`src/rtl/echo_dispatch_pkg.sv`:
```
// Shared definitions for the tagged request dispatcher: message layout,
// bad-tag counter width and the tag-to-method decode.
package echo_dispatch_pkg;

    localparam int TAG_MAX   = 64;  // widest tag the decoder accepts
    localparam int IDX_WIDTH = 4;   // enough for 15 methods
    localparam int CNT_WIDTH = 16;
    localparam int TAG_LSB   = 0;

    localparam logic [CNT_WIDTH-1:0] CNT_MAX = 16'hFFFF;
    localparam logic [CNT_WIDTH-1:0] CNT_ONE = 16'h0001;
    localparam logic [IDX_WIDTH-1:0] IDX_ONE = 4'd1;

    typedef struct packed {
        logic                 bad;
        logic [IDX_WIDTH-1:0] idx;
    } tag_dec_t;

    // Tag k in 1..num_methods selects method k-1; anything else, including
    // values with upper bits set, is bad.
    function automatic tag_dec_t decode_tag(input logic [TAG_MAX-1:0]   tag,
                                            input logic [IDX_WIDTH-1:0] num_methods);
        tag_dec_t d;
        if ((tag != {TAG_MAX{1'b0}}) &&
            (tag <= {{(TAG_MAX-IDX_WIDTH){1'b0}}, num_methods})) begin
            d.bad = 1'b0;
            d.idx = tag[IDX_WIDTH-1:0] - IDX_ONE;
        end else begin
            d.bad = 1'b1;
            d.idx = {IDX_WIDTH{1'b0}};
        end
        return d;
    endfunction

endpackage

```
`src/rtl/echo_request_dispatch_fifo.sv`:
```
// Message FIFO for the dispatcher: wrap-bit pointers, registered full/empty
// flags and occupancy so that the input ready has no combinational path.
module dispatch_fifo #(
    parameter int WIDTH = 96,
    parameter int DEPTH = 4
) (
    input  logic                     clk,
    input  logic                     rst,
    input  logic                     push,
    input  logic [WIDTH-1:0]         push_data,
    input  logic                     pop,
    output logic [WIDTH-1:0]         head_data,
    output logic                     full,
    output logic                     empty,
    output logic [$clog2(DEPTH):0]   occupancy
);

    localparam int AW = $clog2(DEPTH);
    localparam logic [AW:0] PTR_ONE = {{AW{1'b0}}, 1'b1};

    logic [WIDTH-1:0] mem_r [DEPTH];
    logic [AW:0]      wr_ptr_r, rd_ptr_r, occ_r;
    logic [AW:0]      wr_ptr_s, rd_ptr_s, occ_s;
    logic             full_r, empty_r, full_s, empty_s;
    logic             do_push_s, do_pop_s;

    // Next pointers and flags, derived from the advanced pointers
    always_comb begin
        do_push_s = push & ~full_r;
        do_pop_s  = pop & ~empty_r;
        if (do_push_s) begin
            wr_ptr_s = wr_ptr_r + PTR_ONE;
        end else begin
            wr_ptr_s = wr_ptr_r;
        end
        if (do_pop_s) begin
            rd_ptr_s = rd_ptr_r + PTR_ONE;
        end else begin
            rd_ptr_s = rd_ptr_r;
        end
        occ_s   = wr_ptr_s - rd_ptr_s;
        empty_s = (wr_ptr_s == rd_ptr_s);
        full_s  = (wr_ptr_s[AW] != rd_ptr_s[AW]) &&
                  (wr_ptr_s[AW-1:0] == rd_ptr_s[AW-1:0]);
    end

    // Pointer, occupancy and flag registers
    always_ff @(posedge clk) begin
        if (rst) begin
            wr_ptr_r <= {(AW+1){1'b0}};
            rd_ptr_r <= {(AW+1){1'b0}};
            occ_r    <= {(AW+1){1'b0}};
            full_r   <= 1'b0;
            empty_r  <= 1'b1;
        end else begin
            wr_ptr_r <= wr_ptr_s;
            rd_ptr_r <= rd_ptr_s;
            occ_r    <= occ_s;
            full_r   <= full_s;
            empty_r  <= empty_s;
        end
    end

    // Storage write; contents are not cleared, the pointers define validity
    always_ff @(posedge clk) begin
        if (do_push_s && !rst) begin
            mem_r[wr_ptr_r[AW-1:0]] <= push_data;
        end
    end

    assign head_data = mem_r[rd_ptr_r[AW-1:0]];
    assign full      = full_r;
    assign empty     = empty_r;
    assign occupancy = occ_r;

endmodule

```
`src/rtl/echo_request_dispatch.sv`:
```
// Buffered tag demultiplexer: queues tagged messages and hands the head entry
// to the method its tag selects, dropping and counting unknown tags.
module echo_request_dispatch
    import echo_dispatch_pkg::*;
#(
    parameter int NUM_METHODS   = 2,
    parameter int TAG_WIDTH     = 32,  // at most TAG_MAX
    parameter int PAYLOAD_WIDTH = 64,
    parameter int DEPTH         = 4
) (
    input  logic                               CLK,
    input  logic                               RST,
    input  logic                               pipe_enq__ENA,
    input  logic [TAG_WIDTH+PAYLOAD_WIDTH-1:0] pipe_enq_v,
    output logic                               pipe_enq__RDY,
    output logic [NUM_METHODS-1:0]             request__ENA,
    output logic [PAYLOAD_WIDTH-1:0]           request_payload,
    input  logic [NUM_METHODS-1:0]             request__RDY,
    output logic [$clog2(DEPTH):0]             occupancy,
    output logic                               bad_tag__ENA,
    output logic [CNT_WIDTH-1:0]               bad_tag_count
);

    localparam int MSG_WIDTH   = TAG_WIDTH + PAYLOAD_WIDTH;
    localparam int PAYLOAD_LSB = TAG_LSB + TAG_WIDTH;
    localparam logic [IDX_WIDTH-1:0] NUM_M = IDX_WIDTH'(NUM_METHODS);

    logic [MSG_WIDTH-1:0]   head_s;
    logic [TAG_MAX-1:0]     head_tag_ext_s;
    tag_dec_t               dec_s;
    logic                   full_s, empty_s, live_s, bad_s, pop_s;
    logic [NUM_METHODS-1:0] ena_s;
    logic [CNT_WIDTH-1:0]   bad_count_r;

    dispatch_fifo #(
        .WIDTH (MSG_WIDTH),
        .DEPTH (DEPTH)
    ) u_fifo (
        .clk       (CLK),
        .rst       (RST),
        .push      (pipe_enq__ENA),
        .push_data (pipe_enq_v),
        .pop       (pop_s),
        .head_data (head_s),
        .full      (full_s),
        .empty     (empty_s),
        .occupancy (occupancy)
    );

    // Head decode and dispatch; each ENA bit looks only at its own RDY
    always_comb begin
        head_tag_ext_s = {TAG_MAX{1'b0}};
        head_tag_ext_s[TAG_WIDTH-1:0] = head_s[TAG_LSB +: TAG_WIDTH];
        dec_s  = decode_tag(head_tag_ext_s, NUM_M);
        live_s = ~empty_s & ~RST;
        ena_s  = {NUM_METHODS{1'b0}};
        for (int k = 0; k < NUM_METHODS; k++) begin
            ena_s[k] = live_s & ~dec_s.bad & (dec_s.idx == IDX_WIDTH'(k)) &
                       request__RDY[k];
        end
        bad_s = live_s & dec_s.bad;
        pop_s = bad_s | (|ena_s);
    end

    // Saturating count of dropped entries
    always_ff @(posedge CLK) begin
        if (RST) begin
            bad_count_r <= {CNT_WIDTH{1'b0}};
        end else if (bad_s && (bad_count_r != CNT_MAX)) begin
            bad_count_r <= bad_count_r + CNT_ONE;
        end else begin
            bad_count_r <= bad_count_r;
        end
    end

    assign pipe_enq__RDY   = ~full_s;
    assign request__ENA    = ena_s;
    assign request_payload = head_s[PAYLOAD_LSB +: PAYLOAD_WIDTH];
    assign bad_tag__ENA    = bad_s;
    assign bad_tag_count   = bad_count_r;

endmodule

```
`config.mk`:
```
export PLATFORM = ihp-sg13g2
export DESIGN_NAME = echo_request_dispatch
export DESIGN_NICKNAME = d
export VERILOG_FILES = /design/src/rtl/echo_dispatch_pkg.sv /design/src/rtl/echo_request_dispatch_fifo.sv /design/src/rtl/echo_request_dispatch.sv
export SDC_FILE = /design/constraint.sdc
export NUM_CORES = 1
export LEC_CHECK = 0
export BUFFER_PORTS_ARGS = -buffer_cell sg13g2_buf_2
export CAP_MARGIN = 20
export CORE_MARGIN = 25
export CORE_UTILIZATION = 35
export CTS_BUF_LIST = sg13g2_buf_4
export DETAILED_ROUTE_END_ITERATION = 10
export GPL_TIMING_DRIVEN = 0
export HOLD_SLACK_MARGIN = 0.12
export PLACE_DENSITY = 0.61
export SYNTH_ARGS = -nofsm -noshare
export SYNTH_HDL_FRONTEND = slang
export SYNTH_HIERARCHICAL = 1
export SYNTH_SLANG_ARGS = --single-unit
export TNS_END_PERCENT = 10
```
`constraint.sdc`:
```
create_clock -name CLK -period 2.4 [get_ports CLK]
set_input_delay 0.36 -clock CLK [delete_from_list [all_inputs] [get_ports CLK]]
set_output_delay 0.36 -clock CLK [all_outputs]
set_load 0.01 [all_outputs]
```
# ---- Word-level counts from Yosys, hierarchy flattened
# Memories as Yosys holds them, arrays and structs flattened. A register that Yosys moved wholly into a read port is not among the register bits.
# Index checks and enable logic that the tools add are counted.
dict set report op_classes {
  n_reduce_logical 8
  n_eq_ne 5
  n_addsub 5
  n_mux 6
  order_cmp 1
  bitwise 14
}
# cell count
set ops {}
lappend ops {{$le A32 B2 Y1 const B} 1}
lappend ops {{$reduce_bool A32 Y1} 1}
lappend ops {{$add A16 B1 Y16 const B} 1}
lappend ops {{$ne A16 B16 Y1 const B} 1}
lappend ops {{$and A1 B1 Y1} 9}
lappend ops {{$add A3 B1 Y3 const B} 2}
lappend ops {{$mux W3} 2}
lappend ops {{$mux W5} 1}
lappend ops {{$eq A4 B1 Y1 const B} 1}
lappend ops {{$logic_and A1 B1 Y1} 4}
lappend ops {{$logic_not A4 Y1} 1}
lappend ops {{$not A1 Y1} 4}
lappend ops {{$sub A4 B1 Y4 const B} 1}
lappend ops {{$eq A3 B3 Y1} 1}
lappend ops {{$sub A3 B3 Y3} 1}
lappend ops {{$eq A2 B2 Y1} 1}
lappend ops {{$mux W1} 2}
lappend ops {{$mux W2} 1}
lappend ops {{$reduce_or A2 Y1} 1}
lappend ops {{$logic_not A1 Y1} 1}
lappend ops {{$ne A1 B1 Y1} 1}
lappend ops {{$or A1 B1 Y1} 1}
dict set report word_totals {
  out_inout_bits 87
  in_bits 101
  ramBits 384
  word_cells 46
  regBits 27
  n_memories 1
}
# memory words word_bits rd rd_ports_with_merged_regs write_ports line
set mem_list {}
lappend mem_list {u_fifo.mem_r 4 96 1 1 1 echo_request_dispatch_fifo.sv:21} ;# logic [WIDTH-1:0] mem_r [DEPTH];

# ---- Logic depth before layout (Yosys ltp)
dict set report logic_depth {
  depth_word 13
  ltp_mapped 13
  depth_no_buf 11
}

# ---- Cells and area by module
# The synthesis kept the hierarchy.
# mod cells_each instances area_per_inst_um2 seq_area_each_um2
set modules_own_cells {}
lappend modules_own_cells {dispatch_fifo 987 1 31588.7 19350.6}
lappend modules_own_cells {echo_request_dispatch 134 1 2001.3 783.8}

# ---- Least setup slack after synthesis
# No wires, ideal clock.
dict set report synth_timing {
  kind {register to register}
  from {register u_fifo.rd_ptr_r[0]}
  to {register u_fifo.occ_r[2] (netlist: u_fifo/occupancy[2])}
  path_buffers 2
  setup_slack_ps 340
  setup_time_ps 124
  t_required_ps 2276
  period_less_slack_ps 2060
  stages_incl_launch_ff 14
  arrival_time_ps 1936
  cell_sequence {dfrbpq_1 -> buf_8 -> buf_2 -> mux4_1 -> nor4_1 -> nand4_1 -> nor3_1 -> a21oi_1 -> nor2b_1 -> nand3_1 -> xor2_1 -> xnor2_1 -> xor2_1 -> nor2_1}
}
dict set report synth_between {
  elab_chain_len 3
}
# item line
set synth_rtl {}
lappend synth_rtl {{from (decl)} echo_request_dispatch_fifo.sv:22} ;# logic [AW:0] wr_ptr_r, rd_ptr_r, occ_r;
lappend synth_rtl {{from (signal assigned)} echo_request_dispatch_fifo.sv:51} ;# rd_ptr_r <= {(AW+1){1'b0}};
lappend synth_rtl {{from (signal assigned)} echo_request_dispatch_fifo.sv:57} ;# rd_ptr_r <= rd_ptr_s;
lappend synth_rtl {{$add A3 B1 Y3} echo_request_dispatch_fifo.sv:37} ;# rd_ptr_s = rd_ptr_r + PTR_ONE;
lappend synth_rtl {{$mux W3 (*)} echo_request_dispatch_fifo.sv:36} ;# if (do_pop_s) begin
lappend synth_rtl {{$sub A3 B3 Y3 (*)} echo_request_dispatch_fifo.sv:41} ;# occ_s = wr_ptr_s - rd_ptr_s;
lappend synth_rtl {{to (signal assigned)} echo_request_dispatch_fifo.sv:52} ;# occ_r <= {(AW+1){1'b0}};
lappend synth_rtl {{to (signal assigned)} echo_request_dispatch_fifo.sv:58} ;# occ_r <= occ_s;
lappend synth_rtl {{to (decl)} echo_request_dispatch_fifo.sv:22}
# Every way passes the cells marked *; elsewhere a longest branch is shown, timed or not.
# A chain may end at the register's enable or synchronous reset.

==> results.sh <==
export IMPL_hpwlAfterDp_um=50000
export IMPL_route_vias_total=11100
export IMPL_mostFrequentLayoutCell="sg13g2_tiehi"
export IMPL_rsz_0062_raised_after_global_routing="yes"
export IMPL_worst_slew_margin_rel_pct=80.1
export IMPL_finalHoldViolCount=0
export IMPL_postLayoutSetupSlackWorst_ns=-0.114
export IMPL_net_count_final=2095
export IMPL_clock_latency_ns=0.54
export IMPL_synth_distinct_cells=33
export IMPL_boundaryPins=188
export IMPL_cts_htree_levels=4
export IMPL_antenna_left=0
export IMPL_initialDrtViolationCount=312
export IMPL_yosysSeqAreaShare_pct=59.9
export IMPL_via_per_inst=5.46
export IMPL_regToRegSetupSlack_ns=0.13
export IMPL_power_mw=18.8
export IMPL_cts_tree="done"
export IMPL_cts_max_path_buffers=3
export IMPL_power_share_clock_pct=17.5
export IMPL_post_route_drc_count=0
export IMPL_internal_portion_of_total_power_mw=15.4
export IMPL_synth_warning_count=4
export IMPL_wl_per_cell_um=33.0
export IMPL_floorplan_rows=81
export IMPL_gpl_final_weighted_congestion=0.534
export IMPL_peakVddDrop_uv=4560
export IMPL_antennaDiodeCount=0
export IMPL_clock_fmax_mhz=398
export IMPL_min_path_cells=6
export IMPL_cp_end_kind="output pin"
export IMPL_setup_tns_ns=-0.269
export IMPL_syn_area_sq_mm=0.0336
export IMPL_cts_num_sinks=411
export IMPL_max_cap_viols=0
export IMPL_worst_setup_path_class="flop to output pin"
export IMPL_most_frequent_cells_in_the_layout="411 x sg13g2_tiehi, 410 x sg13g2_dfrbpq_1, 396 x sg13g2_mux2_1, 217 x sg13g2_buf_2, 111 x sg13g2_buf_4"
export IMPL_die_wd_um=360
export IMPL_p_sw_share_pct=18.1
export IMPL_first_pass_iters=4
export IMPL_crit_path_start_kind="flop"
export IMPL_slowest_delay_ns=0.24
export IMPL_pwr_share_comb_pct=14.9
export IMPL_rr_worst_depth=16
export IMPL_via_count_of_the_first_global_routing_pass=12800
export IMPL_wire_length_of_the_first_global_routing_pass_um=98800
export IMPL_core_area_sq_mm=0.0946
export IMPL_initial_antenna_violation_count=2
export IMPL_numCtsBuffers=94
export IMPL_global_route_overflow_total=0
export IMPL_worst_pin_slew_ns=0.499
export IMPL_largest_net_degree_at_the_start_of_global_routing=17
export IMPL_p_sw_mw=3.40
export IMPL_cp_slowest_cell="sg13g2_mux4_1"
export IMPL_status="finished with violations"
export IMPL_skew_ns=0.0373
export IMPL_clock_tree_root_cell="sg13g2_buf_4"
export IMPL_synth_seq_cells=411
export IMPL_min_path_type="input pin to flop"
export IMPL_crit_path_frequent_cell="sg13g2_buf_16"
export IMPL_groute_usage_overall_pct=6.78
export IMPL_synthesis_instances=1121
export IMPL_worstPathArrival_ns=2.15
export IMPL_n_tap_cell=0
export IMPL_power_static_leakage_nw=3540
export IMPL_pwrdens_mw_per_mm2=442
export IMPL_worst_endpoint_required_ns=2.04
export IMPL_drv_fanout=1
export IMPL_register_share_of_total_power_pct=67.5
export IMPL_initial_util_pct=35.5
export IMPL_numPortBuffers=187
export IMPL_syn_area_per_cell_sq_um=30.0
export IMPL_die_area_sq_mm=0.129
export IMPL_finalCriticalPeriod_ns=2.51
export IMPL_drt_wl_total_um=67100
export IMPL_finalCritPeriodShare_pct=105
export IMPL_timing_final_setup_violations=3
export IMPL_yosys_most_used_dff="sg13g2_dfrbpq_1"
export IMPL_crit_path_max_fo=7
export IMPL_post_route_cells_drive_above_1_share_pct=19.2
export IMPL_die_h_um=360
export IMPL_cts_clk_slew_worst_paths_ns=0.04
export IMPL_failed_checks="fanout limit, setup timing"
export IMPL_pins_over_their_slew_limit=0
export IMPL_critical_path_cell_chain="buf_16 -> buf_16 -> buf_16 -> mux4_1 -> nor4_2 -> nand4_1 -> buf_4 -> buf_1 -> nor3_2 -> and4_1 -> buf_2"
export IMPL_syn2layout_area_growth_pct=26.6
==> synthesized netlist by cell type, types with 6 or more instances <==
cell type,number,area (sq um)
sg13g2_nor3_1,6,54.4
sg13g2_nor2_1,27,196
sg13g2_buf_2,26,236
sg13g2_buf_8,22,519
sg13g2_nor4_1,16,174
sg13g2_o21ai_1,7,63.5
sg13g2_buf_1,14,102
sg13g2_mux2_1,396,7190
sg13g2_dfrbpq_1,411,20100
sg13g2_nand2_1,8,58.1
sg13g2_nor2b_1,16,145
sg13g2_inv_1,6,32.7
sg13g2_nand3_1,7,63.5
sg13g2_a21oi_1,7,63.5
sg13g2_xnor2_1,7,102
sg13g2_buf_4,7,102
sg13g2_mux4_1,96,3660
==> sequential cells by signal (all words and copies together) (netlist names) <==
signal            count
u_fifo/mem_r        384
bad_tag_count        16
u_fifo/occupancy      3
u_fifo/rd_ptr_r       3
u_fifo/wr_ptr_r       3
u_fifo/empty          1
u_fifo/full           1
==> critical path: cells and delay by family, from the launching register on <==
family | cells | cell delay [ns]
buf+inv | 6 | 0.53
flops | 1 | 0.21
mux | 1 | 0.24
simple gates | 4 | 0.66
==> logic make-up (layout without fill, tap and decap cells) <==
group | Yosys count | after routing | share of synthesized area (%)
and+or+nand+nor | 109 | 109 | 3.18
muxes | 492 | 492 | 32.3
buffers and inverters | 80 | 585 | 3.62
other | 2 | 411 | 0.0432
DFF | 411 | 411 | 59.9
xor gates and xnor gates | 12 | 12 | 0.519
AOI/OAI and AO/OA | 15 | 15 | 0.416
==> metal layers <==
metal   vias to the layer above  track usage [%]  wire length (um)
Metal3                       52             12.5             34100
Metal1                     6008                -                 -
Metal5                        -                0                66
Metal2                     5046             14.8             32700
Metal4                       13                0               182
==> cell type report <==
type,count,area (sq um)
plain buffers,73,1280
clock buffers,97,1410
clock inverters,40,241
fillers,5358,52100
inverters,6,32.7
multi-input cells,628,12300
flip-flops and latches,411,20100
tie cells,411,2980
repair buffers,369,4150
==> through the flow <==
stage / instances / area (sq um) / utilization (%) / hold WS (ns) / setup WS [ns]
after floorplan: 1530 / 36600 / - / 0.298 / 0.340
after global placement: 1717 / 38300 / 40.4 / 0.308 / -0.436
after detailed placement: 1786 / 38800 / 40.9 / 0.309 / -0.964
after CTS: 2028 / 42500 / 44.9 / 0.124 / -0.205
after global routing: 2035 / 42500 / 44.9 / 0.144 / -0.346
final: 2035 / 42500 / 44.9 / 0.253 / -0.114
==> power by group through the flow <==
stage / sequential, mW / combinational, mW / clock, mW
after detailed placement: 12.8 / 2.66 / 0
after floorplan: 12.5 / 1.94 / 0
after CTS: 12.7 / 2.85 / 3.36
after global routing: 12.8 / 3.07 / 3.66
after global placement: 12.7 / 2.57 / 0
final: 12.7 / 2.81 / 3.29
==> repair_timing <==
| item | CTS | global route |
|---|---|---|
| setup buffers | 9 | 8 |
| hold buffers | 96 | 1 |
| pin swaps | 10 | 4 |
| hold endpoints to repair | 384 | 2 |
| endpoints found under the setup margin | 86 | 43 |
| resized for setup | 58 | 11 |
==> worst paths after layout <==
path                       startpoint             endpoint
setup reg to reg   u_fifo/rd_ptr_r[0]  u_fifo/occupancy[2]
hold / removal          pipe_enq__ENA   u_fifo/wr_ptr_r[2]
hold reg to reg   u_fifo/mem_r[3][72]  u_fifo/mem_r[3][72]
setup / recovery   u_fifo/rd_ptr_r[0]      request__ENA[0]
No activity file was read; power rests on OpenSTA's default activity.
